<file path="src/rtl/pwm_step_sequencer.sv">
// pwm_step_sequencer: plays a programmable duty table into the PWM generator, one entry per step.
// Optional SEQ_LENGTH_EN adds a seq_len input that shortens the playback loop.
module pwm_step_sequencer #(
    parameter int PWM_INTERVAL   = 1200,
    parameter int NUM_STEPS      = 8,
    parameter int STEP_INTERVALS = 2500,
    localparam int VW = $clog2(PWM_INTERVAL),
    localparam int AW = $clog2(NUM_STEPS),
    localparam int SW = STEP_INTERVALS > 1 ? $clog2(STEP_INTERVALS) : 1
) (
    input  logic          clk,
    input  logic          rst,
`ifdef SEQ_LENGTH_EN
    input  logic [AW:0]   seq_len,
`endif
    input  logic          run,
    input  logic          wr_en,
    input  logic [AW-1:0] wr_addr,
    input  logic [VW-1:0] wr_data,
    output logic [VW-1:0] pwm_value,
    output logic [AW-1:0] step_idx,
    output logic          step_tick,
    output logic          running
);
    typedef enum logic {IDLE, RUN} state_t;
    state_t state_q, state_d;
    logic [VW-1:0] tbl_q [NUM_STEPS];
    logic [VW-1:0] tbl_d [NUM_STEPS];
    logic [VW-1:0] icnt_q, icnt_d, pwm_value_q, pwm_value_d;
    logic [SW-1:0] scnt_q, scnt_d;
    logic [AW-1:0] step_idx_q, step_idx_d, nxt_idx;
    logic          step_tick_q, step_tick_d;
    logic          boundary, step_end;
    assign boundary = icnt_q == VW'(PWM_INTERVAL - 1);
    assign step_end = boundary && scnt_q == SW'(STEP_INTERVALS - 1);
`ifdef SEQ_LENGTH_EN
    logic [AW:0] len;
    assign len     = (seq_len == '0 || seq_len > (AW+1)'(NUM_STEPS)) ? (AW+1)'(NUM_STEPS) : seq_len;
    assign nxt_idx = ({1'b0, step_idx_q} + 1'b1 >= len) ? '0 : step_idx_q + 1'b1;
`else
    assign nxt_idx = step_idx_q + 1'b1;
`endif
    always_ff @(posedge clk or posedge rst) begin
        if (rst) state_q <= IDLE;
        else     state_q <= state_d;
    end
    always_comb begin
        state_d = (state_q == IDLE) ? (run ? RUN : IDLE) : ((boundary && !run) ? IDLE : RUN);
    end
    // Table reads use tbl_q, so a same-cycle write to the loaded entry is not seen.
    always_comb begin
        tbl_d = tbl_q;
        if (wr_en) tbl_d[wr_addr] = wr_data;
        icnt_d      = '0;
        scnt_d      = '0;
        pwm_value_d = pwm_value_q;
        step_idx_d  = step_idx_q;
        step_tick_d = 1'b0;
        if (state_q == RUN) begin
            if (boundary && !run) begin
                pwm_value_d = '0;
                step_idx_d  = '0;
            end else begin
                icnt_d = boundary ? '0 : icnt_q + 1'b1;
                scnt_d = boundary ? (step_end ? '0 : scnt_q + 1'b1) : scnt_q;
                if (step_end) begin
                    step_idx_d  = nxt_idx;
                    pwm_value_d = tbl_q[nxt_idx];
                    step_tick_d = 1'b1;
                end
            end
        end else if (run) begin
            pwm_value_d = tbl_q[0];
            step_idx_d  = '0;
            step_tick_d = 1'b1;
        end
    end
    always_ff @(posedge clk or posedge rst) begin
        if (rst) begin
            tbl_q       <= '{default: '0};
            icnt_q      <= '0;
            scnt_q      <= '0;
            pwm_value_q <= '0;
            step_idx_q  <= '0;
            step_tick_q <= 1'b0;
        end else begin
            tbl_q       <= tbl_d;
            icnt_q      <= icnt_d;
            scnt_q      <= scnt_d;
            pwm_value_q <= pwm_value_d;
            step_idx_q  <= step_idx_d;
            step_tick_q <= step_tick_d;
        end
    end
    assign pwm_value = pwm_value_q;
    assign step_idx  = step_idx_q;
    assign step_tick = step_tick_q;
    assign running   = state_q == RUN;
endmodule

</file>
<file path="config.mk">
export PLATFORM = ihp-sg13g2
export DESIGN_NAME = pwm_step_sequencer
export DESIGN_NICKNAME = d
export VERILOG_FILES = /design/src/rtl/pwm_step_sequencer.sv
export SDC_FILE = /design/constraint.sdc
export NUM_CORES = 1
export LEC_CHECK = 0
export BUFFER_PORTS_ARGS = -buffer_cell sg13g2_buf_2
export CAP_MARGIN = 5
export CORE_MARGIN = 20
export CORE_UTILIZATION = 54
export CTS_CLUSTER_DIAMETER = 150
export CTS_CLUSTER_SIZE = 6
export DETAILED_ROUTE_END_ITERATION = 8
export GPL_TIMING_DRIVEN = 0
export MAX_ROUTING_LAYER = Metal4
export PLACE_DENSITY_LB_ADDON = 0.12
export SLEW_MARGIN = 10
export SYNTH_ARGS = -nofsm -noshare
export SYNTH_HDL_FRONTEND = slang
export SYNTH_SLANG_ARGS = --single-unit
</file>
<file path="constraint.sdc">
create_clock -name clk -period 2.42 [get_ports clk]
set_clock_uncertainty 0.05 [all_clocks]
set_input_delay 0.121 -clock clk [delete_from_list [all_inputs] [get_ports clk]]
set_output_delay 0.121 -clock clk [all_outputs]
set_load 0.02 [all_outputs]
</file>
==> results.toml, run 1 <==
[setup_path]
start_kind = "flip-flop"
cp_common_cell = "buf_1"
cp_data_required_time_ns = 2.60
r2r-start = "step_idx[1]"
cp.arrival_ns = 2.15
critPathCaptureType = "flip-flop"
critPathKind = "reg -> reg"
cpPeakStageDelay_ns = 0.26
crit_start = "step_idx[1]"
crit_chain = "buf_1, buf_2, buf_1, buf_2, buf_1, nor2_1, a22oi_1, inv_1, a221oi_1, a221oi_1"
cp_slowest_cell = "buf_1"
critPathMaxFanout = 8

[power_and_ir_drop]
power_w = 0.006496
peakVddDrop_mv = 4.513
p_per_area_mw_per_mm2 = 481.5
leakage_nw = 531.9

[route]
drtIter0Drc = 233
antenna_left = 0
wl_per_cell_um = 31.74
wl_metal4_um = 706
metal2_length_mm = 11.04
vias_per_cell = 6.963
vias = 4721
wl_metal3_mm = 9.778
route.detailed.drc = 0
drt-pass1-iter-count = 4
routed_wl_mm = 21.52

[die]
io_pins = 34
tap-cell-count = 0
dieWidth_um = 184.8
core-area_mm2 = 0.02021
rows = 37
start_util_pct = 56.06
die_area_mm2 = 0.03416
fp.dieH_um = 184.8

[grt]
grt_usage_pct = 12.19
use_metal3_pct = 14.02
grt_use_metal2_pct = 21.64
grt_use_metal4_pct = 0.3852
grt_pass1_vias = 5115
antenna_found_initial = 0
grt_pass1_wl_mm = 34.11
grt_overflow = 0
busiest_layer = "Metal2"
grt_max_degree = 17

[yosys]
yosysWarnings = 1
syn_area_mm2 = 0.01133
ys_ff_latch = 127
synth_cell_types = 32
seq_area_frac_synth_pct = 54.93
syn-num-nets = 569
synthCells = 551
synth.avg_cell_area_um2 = 20.56

[sta]
tightestPinTransition_ns = 0.3978
hold_violations = 0
setup_violations = 0
drv_fanout = 1
slew_violations = 0
relSlewSlack_pct = 84.14
fmax_mhz = 507.9
rsz0062_at_grt = "false"
fin_crit_ns = 1.969
period_share_pct = 81.37
fin_setup_tns_ns = 0
whs_ns = 0.01488

[placed_design]
dpl-instance-area_mm2 = 0.01188
globalplace.congestion = 0.5993
dp_hpwl_mm = 15.97
port_buffers = 22

[clock_tree]
htreeDepth = 5
path_clk_slew_ns = 0.02
cts_buffers = 49
ctsRootBufferMaster = "buf_8"
clk_latency_ns = 0.36
clockBufferDepth = 3
cts_tree = "done"
cts.sinks = 127
post-cts-setup-buffers = 0

[hold_path]
hp-start = "wr_addr[2]"
hp-class = "in -> reg"

[run_status]
failed_checks = "max-fanout violations"
outcome = "finished, violations left"

[layout]
multi_input_area_mm2 = 0.004572
fin_nets = 697
fin_util_pct = 66.77
diodes = 0
design_area_mm2 = 0.01349
final_cell_mix = "dfrbpq_1, mux2_1, buf_1, buf_8"
num-fill-cells = 884
final_common_cell = "dfrbpq_1"
drive_gt1_share_pct = 11.95
register_area_mm2 = 0.006222
syn_to_final_growth_pct = 19.11

[run]
max_cap_viol_count = 0
==> path summary, 6_finish.rpt <==
check                               endpoint  slack (ns)  cells after the start
worst max-delay path            pwm_value[3]        0.45                     10
worst min-delay path               tbl_q[53]        0.01                      3
worst max register to register  pwm_value[3]        0.45                     10
worst min register to register  pwm_value[6]        0.25                      2
max in group asynchronous          tbl_q[29]        1.66                      5
min in group asynchronous          tbl_q[68]        0.23                      4
==> sequential cells by signal, summed over array words and instances (netlist names) <==
signal     cells
icnt_q        11
running        1
step_tick      1
step_idx       3
pwm_value     11
scnt_q        12
tbl_q         88
==> worst max-delay path: cells and delay by family, from the launching register on <==
family,cells,cell delay (ns)
AOI/OAI and AO/OA,3,0.39
and+or+nand+nor,1,0.19
buffers and inverters,6,1.00
DFF,1,0.19
==> final cells by class <==
class / count / area share, %
clock inverters: 1 / 0.04034
flip-flops and latches: 127 / 46.11
plain buffers: 51 / 2.985
clock buffers: 49 / 11.15
repair buffers: 77 / 4.841
multi-input cells: 349 / 33.89
inverters: 24 / 0.9817
==> cell usage after synthesis <==
library cell	instances	area (um2)
inv_1	24	130.6
mux4_1	5	190.5
nor4_1	5	54.43
buf_2	5	45.36
nand2b_1	4	36.29
mux2_1	107	1941
nor4_2	1	21.77
a22oi_1	17	184.4
nand3_1	11	99.79
o21ai_1	28	254.0
a21o_1	8	101.6
nand2_1	28	203.2
nor2_1	28	203.2
and2_1	7	63.50
a221oi_1	21	304.8
buf_1	44	319.3
or3_1	5	63.50
nor3_1	3	27.22
or2_1	2	18.14
nand3b_1	4	50.80
buf_8	1	23.59
dfrbpq_1	127	6222
a21oi_1	22	199.6
and3_1	6	76.20
or4_1	2	29.03
buf_4	1	14.52
or4_2	1	16.33
nor2b_1	4	36.29
xor2_1	8	116.1
nand4_1	11	119.8
xnor2_1	10	145.2
and4_1	1	14.52
==> cells by family after synthesis <==
family / count (synthesis) / share of synthesized area, %
AND/OR/NAND/NOR: 123 / 10.01
flip-flops: 127 / 54.93
AO/OA/AOI/OAI: 96 / 9.221
XOR/XNOR: 18 / 2.307
multiplexers: 112 / 18.82
buffers and inverters: 75 / 4.710
==> per-layer routing <==
| layer | part of all wire [%] | vias to the layer above |
|---|---|---|
| Metal5 | 0 | - |
| Metal4 | 3.3 | 0 |
| Metal3 | 45 | 107 |
| Metal2 | 51 | 2269 |
| Metal1 | - | 2345 |
==> stage by stage <==
step | instances | setup WS, ns
2_1_floorplan | 551 | 0.9288
3_3_place_gp | 573 | 0.4535
3_5_place_dp | 622 | 0.4857
4_1_cts | 678 | 0.4662
5_1_grt | 678 | 0.3082
6_report | 678 | 0.4509
==> power by group <==
group | internal, W | switching (W)
Sequential | 0.00322 | 0.000116
Combinational | 0.000251 | 0.000173
Clock | 0.00196 | 0.000775
==> what timing repair did <==
action	4_1_cts	5_1_grt
hold buffers	6	0
resized for setup	0	0
hold endpoints to repair	14	0
(Power assumes the default switching activity.)
==> run 2: changes to the inputs <==
--- a/config.mk
+++ b/config.mk
@@ -5,6 +5,7 @@
 export SDC_FILE = /design/constraint.sdc
 export NUM_CORES = 1
 export LEC_CHECK = 0
+export ABC_AREA = 1
 export BUFFER_PORTS_ARGS = -buffer_cell sg13g2_buf_2
 export CAP_MARGIN = 5
 export CORE_MARGIN = 20
==> constraint.sdc (replaced) <==
create_clock -name clk -period 1.71 [get_ports clk]
set_clock_uncertainty 0.05 [all_clocks]
set_input_delay 0.0855 -clock clk [delete_from_list [all_inputs] [get_ports clk]]
set_output_delay 0.0855 -clock clk [all_outputs]
set_load 0.02 [all_outputs]
==> run 2 against run 1 <==
Effect of this change: the flow still finishes with violations (max-fanout violations); worst setup slack worse by 0.31 ns; sequential power up 38%; cell count up 19%.
==> results.toml, run 2 <==
[yosys]
seq_area_frac_synth_pct = 59.09
synthTopCellsByCount = "nand2_1, dfrbpq_1, o21ai_1, inv_1, nor2_1"
synth.avg_cell_area_um2 = 16.00
syn_area_mm2 = 0.01053
yosysWarnings = 1
synth_cell_types = 26
ys.flop_type = "dfrbpq_1"
synthCells = 658
yosys.area.top_type = "dfrbpq_1"
synth_top_area_share_pct = 59.09
synth.most_common_cell = "nand2_1"
ys_ff_latch = 127
syn-num-nets = 676
synth.area.top_cells = "dfrbpq_1, nand2_1, o21ai_1"

[route]
drt-pass1-iter-count = 4
drtIter0Drc = 397
antenna_left = 0
vias = 5344
vias_per_cell = 6.622
wl_metal4_mm = 1.889
wl_metal3_mm = 9.918
metal2_length_mm = 12.21
wl_per_cell_um = 29.76
route.detailed.drc = 0
routed_wl_mm = 24.02

[placed_design]
dp_hpwl_mm = 17.61
dpl-instance-area_mm2 = 0.01121
place_inst = 743
globalplace.congestion = 0.5773
port_buffers = 33

[run_status]
failed_checks = "max-fanout violations"
outcome = "finished, violations left"

[layout]
final_cells = 807
final_common_cell = "nand2_1"
diodes = 0
largestRegisters = "tbl_q (88), scnt_q (12)"
final_cell_mix = "nand2_1, dfrbpq_1, o21ai_1, buf_1"
design_area_mm2 = 0.01295
top_register = "tbl_q"
drive_gt1_share_pct = 13.01
fin_nets = 826
syn_to_final_growth_pct = 22.98
largest_reg_flops = 88
num-fill-cells = 904

[power_and_ir_drop]
p_sw_w = 0.001500
switching_share_pct = 16.83
power_w = 0.008912
peakVddDrop_mv = 7.526
power.share.clock_pct = 43.5
pwr-share-seq_pct = 51.7
comb_power_share_pct = 4.9
leakage_nw = 469.3
p_int_w = 0.007412
p_per_area_mw_per_mm2 = 688.2

[sta]
fmax_mhz = 638.4
relSlewSlack_pct = 87.28
slew_violations = 0
whs_ns = 0.01852
hold_violations = 0
tightestPinTransition_ns = 0.3190
fin_crit_ns = 1.567
setup_violations = 0
drv_fanout = 1
period_share_pct = 91.61
fin_setup_tns_ns = 0

[die]
dieWidth_um = 179.6
start_util_pct = 55.59
rows = 36
core-area_mm2 = 0.01894
die_area_mm2 = 0.03227
io_pins = 34
fp.dieH_um = 179.6
tap-cell-count = 0

[grt]
grt_usage_pct = 14.60
grt_pass1_vias = 5337
grt_pass1_wl_mm = 37.55
grt_max_degree = 17
grt_overflow = 0
antenna_found_initial = 0

[setup_path]
critPathCaptureType = "flip-flop"
r2r-start = "step_idx[1]"
critPathKind = "reg -> reg"
start_kind = "flip-flop"
r2r_slack_ns = 0.14
r2r-end = "pwm_value[4]"
cp.arrival_ns = 1.76
worstSetupEndpoint = "pwm_value[4]"
crit_start = "step_idx[1]"
worstRegToRegCells = 12
critPathMaxFanout = 8
cp_data_required_time_ns = 1.90

[clock_tree]
htreeDepth = 5
path_clk_slew_ns = 0.02
cts.sinks = 127
cts_tree = "done"
ctsRootBufferMaster = "buf_8"
clk_latency_ns = 0.36
clockBufferDepth = 3
cts_buffers = 49

[hold_path]
hp-class = "in -> reg"

[run]
max_cap_viol_count = 0
[run 2: cell types whose count changed after synthesis, sizes merged, moves of 8 or more]
| cell | delta |
|---|---|
| xor2 | -8 |
| nor2 | +19 |
| a221oi | -21 |
| nand3 | +22 |
| xnor2 | -9 |
| inv | +25 |
| a22oi | +16 |
| nand2 | +155 |
| mux2 | -107 |
| buf | -22 |
| nor3 | +18 |
| o21ai | +63 |
[run 2: kinds of logic after synthesis]
logic type	synth area share (%)
buffers and inverters	4.842
flip-flops	59.09
AO/OA/AOI/OAI	13.17
AND/OR/NAND/NOR	22.76
XOR/XNOR	0.1379
[run 2: metrics by stage]
stage	utilization [%]	setup WS, ns
4_1_cts	68.27	0.07929
6_report	68.37	0.1435
2_1_floorplan	-	0.2543
5_1_grt	68.37	-0.007931
3_3_place_gp	57.18	-0.2202
3_5_place_dp	59.18	-0.1531
[run 2: final cells by class]
type                            instances  area, um2  area share (%)
Buffer                                 29      235.9           1.821
Clock buffer                           49       1504           11.61
Clock inverter                          1      5.443         0.04203
Inverter                               49      279.4           2.157
Multi-Input combinational cell        453       3810           29.42
Sequential cell                       127       6222           48.04
Timing Repair Buffer                   99      894.5           6.907
[run 2: per-layer routing]
layer,global-route usage [%],share of wire [%],up-vias
Metal1,-,-,2611
Metal2,27.75,51,2518
Metal3,15.06,41,215
Metal4,0.8640,7.9,0
Metal5,-,0,-
[run 2: worst min-delay path by stage]
stage | startpoint | end | slack [ns] | cells past startpoint
after floorplan | wr_data[0] | tbl_q[0] | 0.13 | 2
after global placement | wr_data[0] | tbl_q[0] | 0.21 | 3
after detailed placement | wr_data[0] | tbl_q[0] | 0.22 | 3
after CTS | wr_addr[2] | tbl_q[54] | 0.0004 | 5
after global routing | wr_data[1] | tbl_q[1] | 0.01 | 3
final | wr_data[1] | tbl_q[1] | 0.02 | 3
[run 2: worst max-delay path, stage by stage (launching register included)]
cell,delay [ns]
dfrbpq_1,0.21
inv_1,0.08
nand2_2,0.13
inv_2,0.09
buf_4,0.15
buf_1,0.14
buf_2,0.18
a22oi_1,0.08
nand3_1,0.07
nand3_1,0.13
nand2_1,0.06
nand2_1,0.05
nand2_1,0.04
[run 2: repair_timing]
action | in CTS | in global routing
endpoints found under the setup margin | 12 | 13
gates resized for setup | 4 | 8
hold buffers | 11 | 0
setup buffers | 3 | 0
endpoints found under the hold margin | 37 | 0
pin swaps | 0 | 1
[run 2: power by group through the flow]
stage	combinational (W)	clock (W)	sequential, W
global placement	0.000372	0	0.00463
finish	0.000435	0.00387	0.00460
CTS	0.000430	0.00387	0.00460
detailed placement	0.000411	0	0.00462
global route	0.000495	0.00403	0.00463
floorplan	0.000295	0	0.00459
==> run 3: changes to the inputs <==
--- a/config.mk
+++ b/config.mk
@@ -8,7 +8,6 @@
 export ABC_AREA = 1
 export BUFFER_PORTS_ARGS = -buffer_cell sg13g2_buf_2
 export CAP_MARGIN = 5
-export CORE_MARGIN = 20
 export CORE_UTILIZATION = 54
 export CTS_CLUSTER_DIAMETER = 150
 export CTS_CLUSTER_SIZE = 6
@@ -16,6 +15,7 @@
 export GPL_TIMING_DRIVEN = 0
 export MAX_ROUTING_LAYER = Metal4
 export PLACE_DENSITY_LB_ADDON = 0.12
+export RECOVER_POWER = 50
 export SLEW_MARGIN = 10
 export SYNTH_ARGS = -nofsm -noshare
 export SYNTH_HDL_FRONTEND = slang
==> run 3 against run 2 <==
Effect of this change: the flow still finishes with violations (max-fanout violations); combinational power grew 3%; critical path depth grew 1; sequential cell count is the same; routed wire length grew 2.3%; sequential share of layout area shrank 0.13 points; global-route usage grew 0.85 points; non-clock buffer count grew 6; die area shrank 5.5%; hold slack lost 0.00067 ns; count of clock-buffer cells in the layout is the same; critical path type unchanged.
==> results.toml, run 3 (synthesis gave the netlist of run 2 again) <==
[run_status]
outcome = "finished, violations left"
failed_checks = "max-fanout violations"

[grt]
grt_overflow = 0
grt_use_metal4_pct = 1.261
grt_pass1_wl_mm = 38.36
grt_pass1_vias = 5455
grt_usage_pct = 15.45
grt_max_degree = 17
busiest_layer = "Metal2"
antenna_found_initial = 0
use_metal3_pct = 15.68
grt_use_metal2_pct = 29.34

[die]
dieWidth_um = 174.6
io_pins = 34
core-area_mm2 = 0.01894
start_util_pct = 55.59
tap-cell-count = 0
fp.dieH_um = 174.6
die_area_mm2 = 0.03050
rows = 36

[layout]
final_cells = 813
num-fill-cells = 898
top_register = "tbl_q"
drive_gt1_share_pct = 10.95
largestRegisters = "tbl_q (88), scnt_q (12)"
diodes = 0
fin_nets = 832
syn_to_final_growth_pct = 23.33
final_common_cell = "nand2_1"
multi_input_area_mm2 = 0.003816
final_cell_mix = "nand2_1, dfrbpq_1, buf_1, o21ai_1, inv_1"
register_area_mm2 = 0.006222
largest_reg_flops = 88
fin_util_pct = 68.56

[placed_design]
dp_hpwl_mm = 17.66
port_buffers = 33
place_inst = 744
globalplace.congestion = 0.5573
pre_cts_ws_ns = -0.1559

[power_and_ir_drop]
leakage_nw = 466.1
p_per_area_mw_per_mm2 = 689.3
peakVddDrop_mv = 22.62

[sta]
fin_ws_ns = 0.1582
drv_fanout = 1
tightestPinTransition_ns = 0.2968
hold_violations = 0
period_share_pct = 90.75
slew_violations = 0
relSlewSlack_pct = 88.16
fmax_mhz = 644.4
rsz0062_at_grt = "false"
fin_crit_ns = 1.552
whs_ns = 0.01785
setup_violations = 0
fin_setup_tns_ns = 0

[hold_path]
hp-class = "in -> reg"
hp-start = "wr_data[9]"
whs_endpoint = "tbl_q[9]"
hold_depth = 3

[setup_path]
cp_data_required_time_ns = 1.90
critPathKind = "reg -> reg"
critPathCaptureType = "flip-flop"
critPathMaxFanout = 8
r2r-end = "pwm_value[0]"
worstRegToRegCells = 13
r2r-start = "icnt_q[0]"
start_kind = "flip-flop"
r2r_slack_ns = 0.16
cp.arrival_ns = 1.74

[route]
vias = 5446
wl_per_cell_um = 30.22
drtIter0Drc = 448
drt-pass1-iter-count = 4
antenna_left = 0
route.detailed.drc = 0
vias_per_cell = 6.699
routed_wl_mm = 24.57

[clock_tree]
clk_latency_ns = 0.37
path_clk_slew_ns = 0.02
ctsRootBufferMaster = "buf_8"
cts.sinks = 127
cts_tree = "done"
clockBufferDepth = 3
htreeDepth = 5
cts_buffers = 49

[run]
max_cap_viol_count = 0
[run 3: routing by layer]
metal | wire length (um) | up-vias | share of wire, %
Metal1 | - | 2611 | -
Metal2 | 12330 | 2557 | 50
Metal3 | 10020 | 278 | 41
Metal4 | 2214 | 0 | 9.0
Metal5 | 0 | - | 0
[run 3: worst max-delay path, cell delays in order, from the launching register on]
cell and delay [ns]:
dfrbpq_1 0.20, nand3_1 0.13, nor2b_2 0.14, nand2_2 0.10, nand2_2 0.06, nand2_2 0.07, inv_4 0.05, nor2_2 0.07
nor2b_2 0.12, inv_2 0.05, buf_4 0.09, buf_1 0.16, nand2_1 0.07, nand2_1 0.06
[run 3: worst max path at each step]
stage	from	endpoint	cells after the start
floorplan	rst	icnt_q[0]	1
global placement	rst	tbl_q[43]	2
detailed placement	step_idx[1]	pwm_value[10]	12
CTS	step_idx[1]	pwm_value[10]	12
global route	icnt_q[0]	pwm_value[0]	13
finish	icnt_q[0]	pwm_value[0]	13
[run 3: where the power goes]
group | switching, W | internal [W]
Sequential | 0.000140 | 0.00446
Combinational | 0.000265 | 0.000181
Clock | 0.00113 | 0.00277
[run 3: timing repair]
action                                 CTS  global route
setup endpoints to repair               13            12
setup buffers                            2             4
hold buffers                            13             0
endpoints found under the hold margin   40             0
resized for setup                        4            11
[run 3: metrics by stage]
| stage | power [W] | cell area (um2) |
|---|---|---|
| after floorplan | 0.004886 | 10530 |
| after global placement | 0.004998 | 10830 |
| after detailed placement | 0.005035 | 11220 |
| after CTS | 0.008931 | 12960 |
| after global routing | 0.009181 | 12990 |
| final | 0.008952 | 12990 |
[run 3: layout make-up]
cell class	count	area share, %
Sequential cell	127	47.90
Multi-Input combinational cell	453	29.38
Clock buffer	49	11.58
Timing Repair Buffer	105	7.125
Inverter	49	2.137
Buffer	29	1.830
Clock inverter	1	0.04191
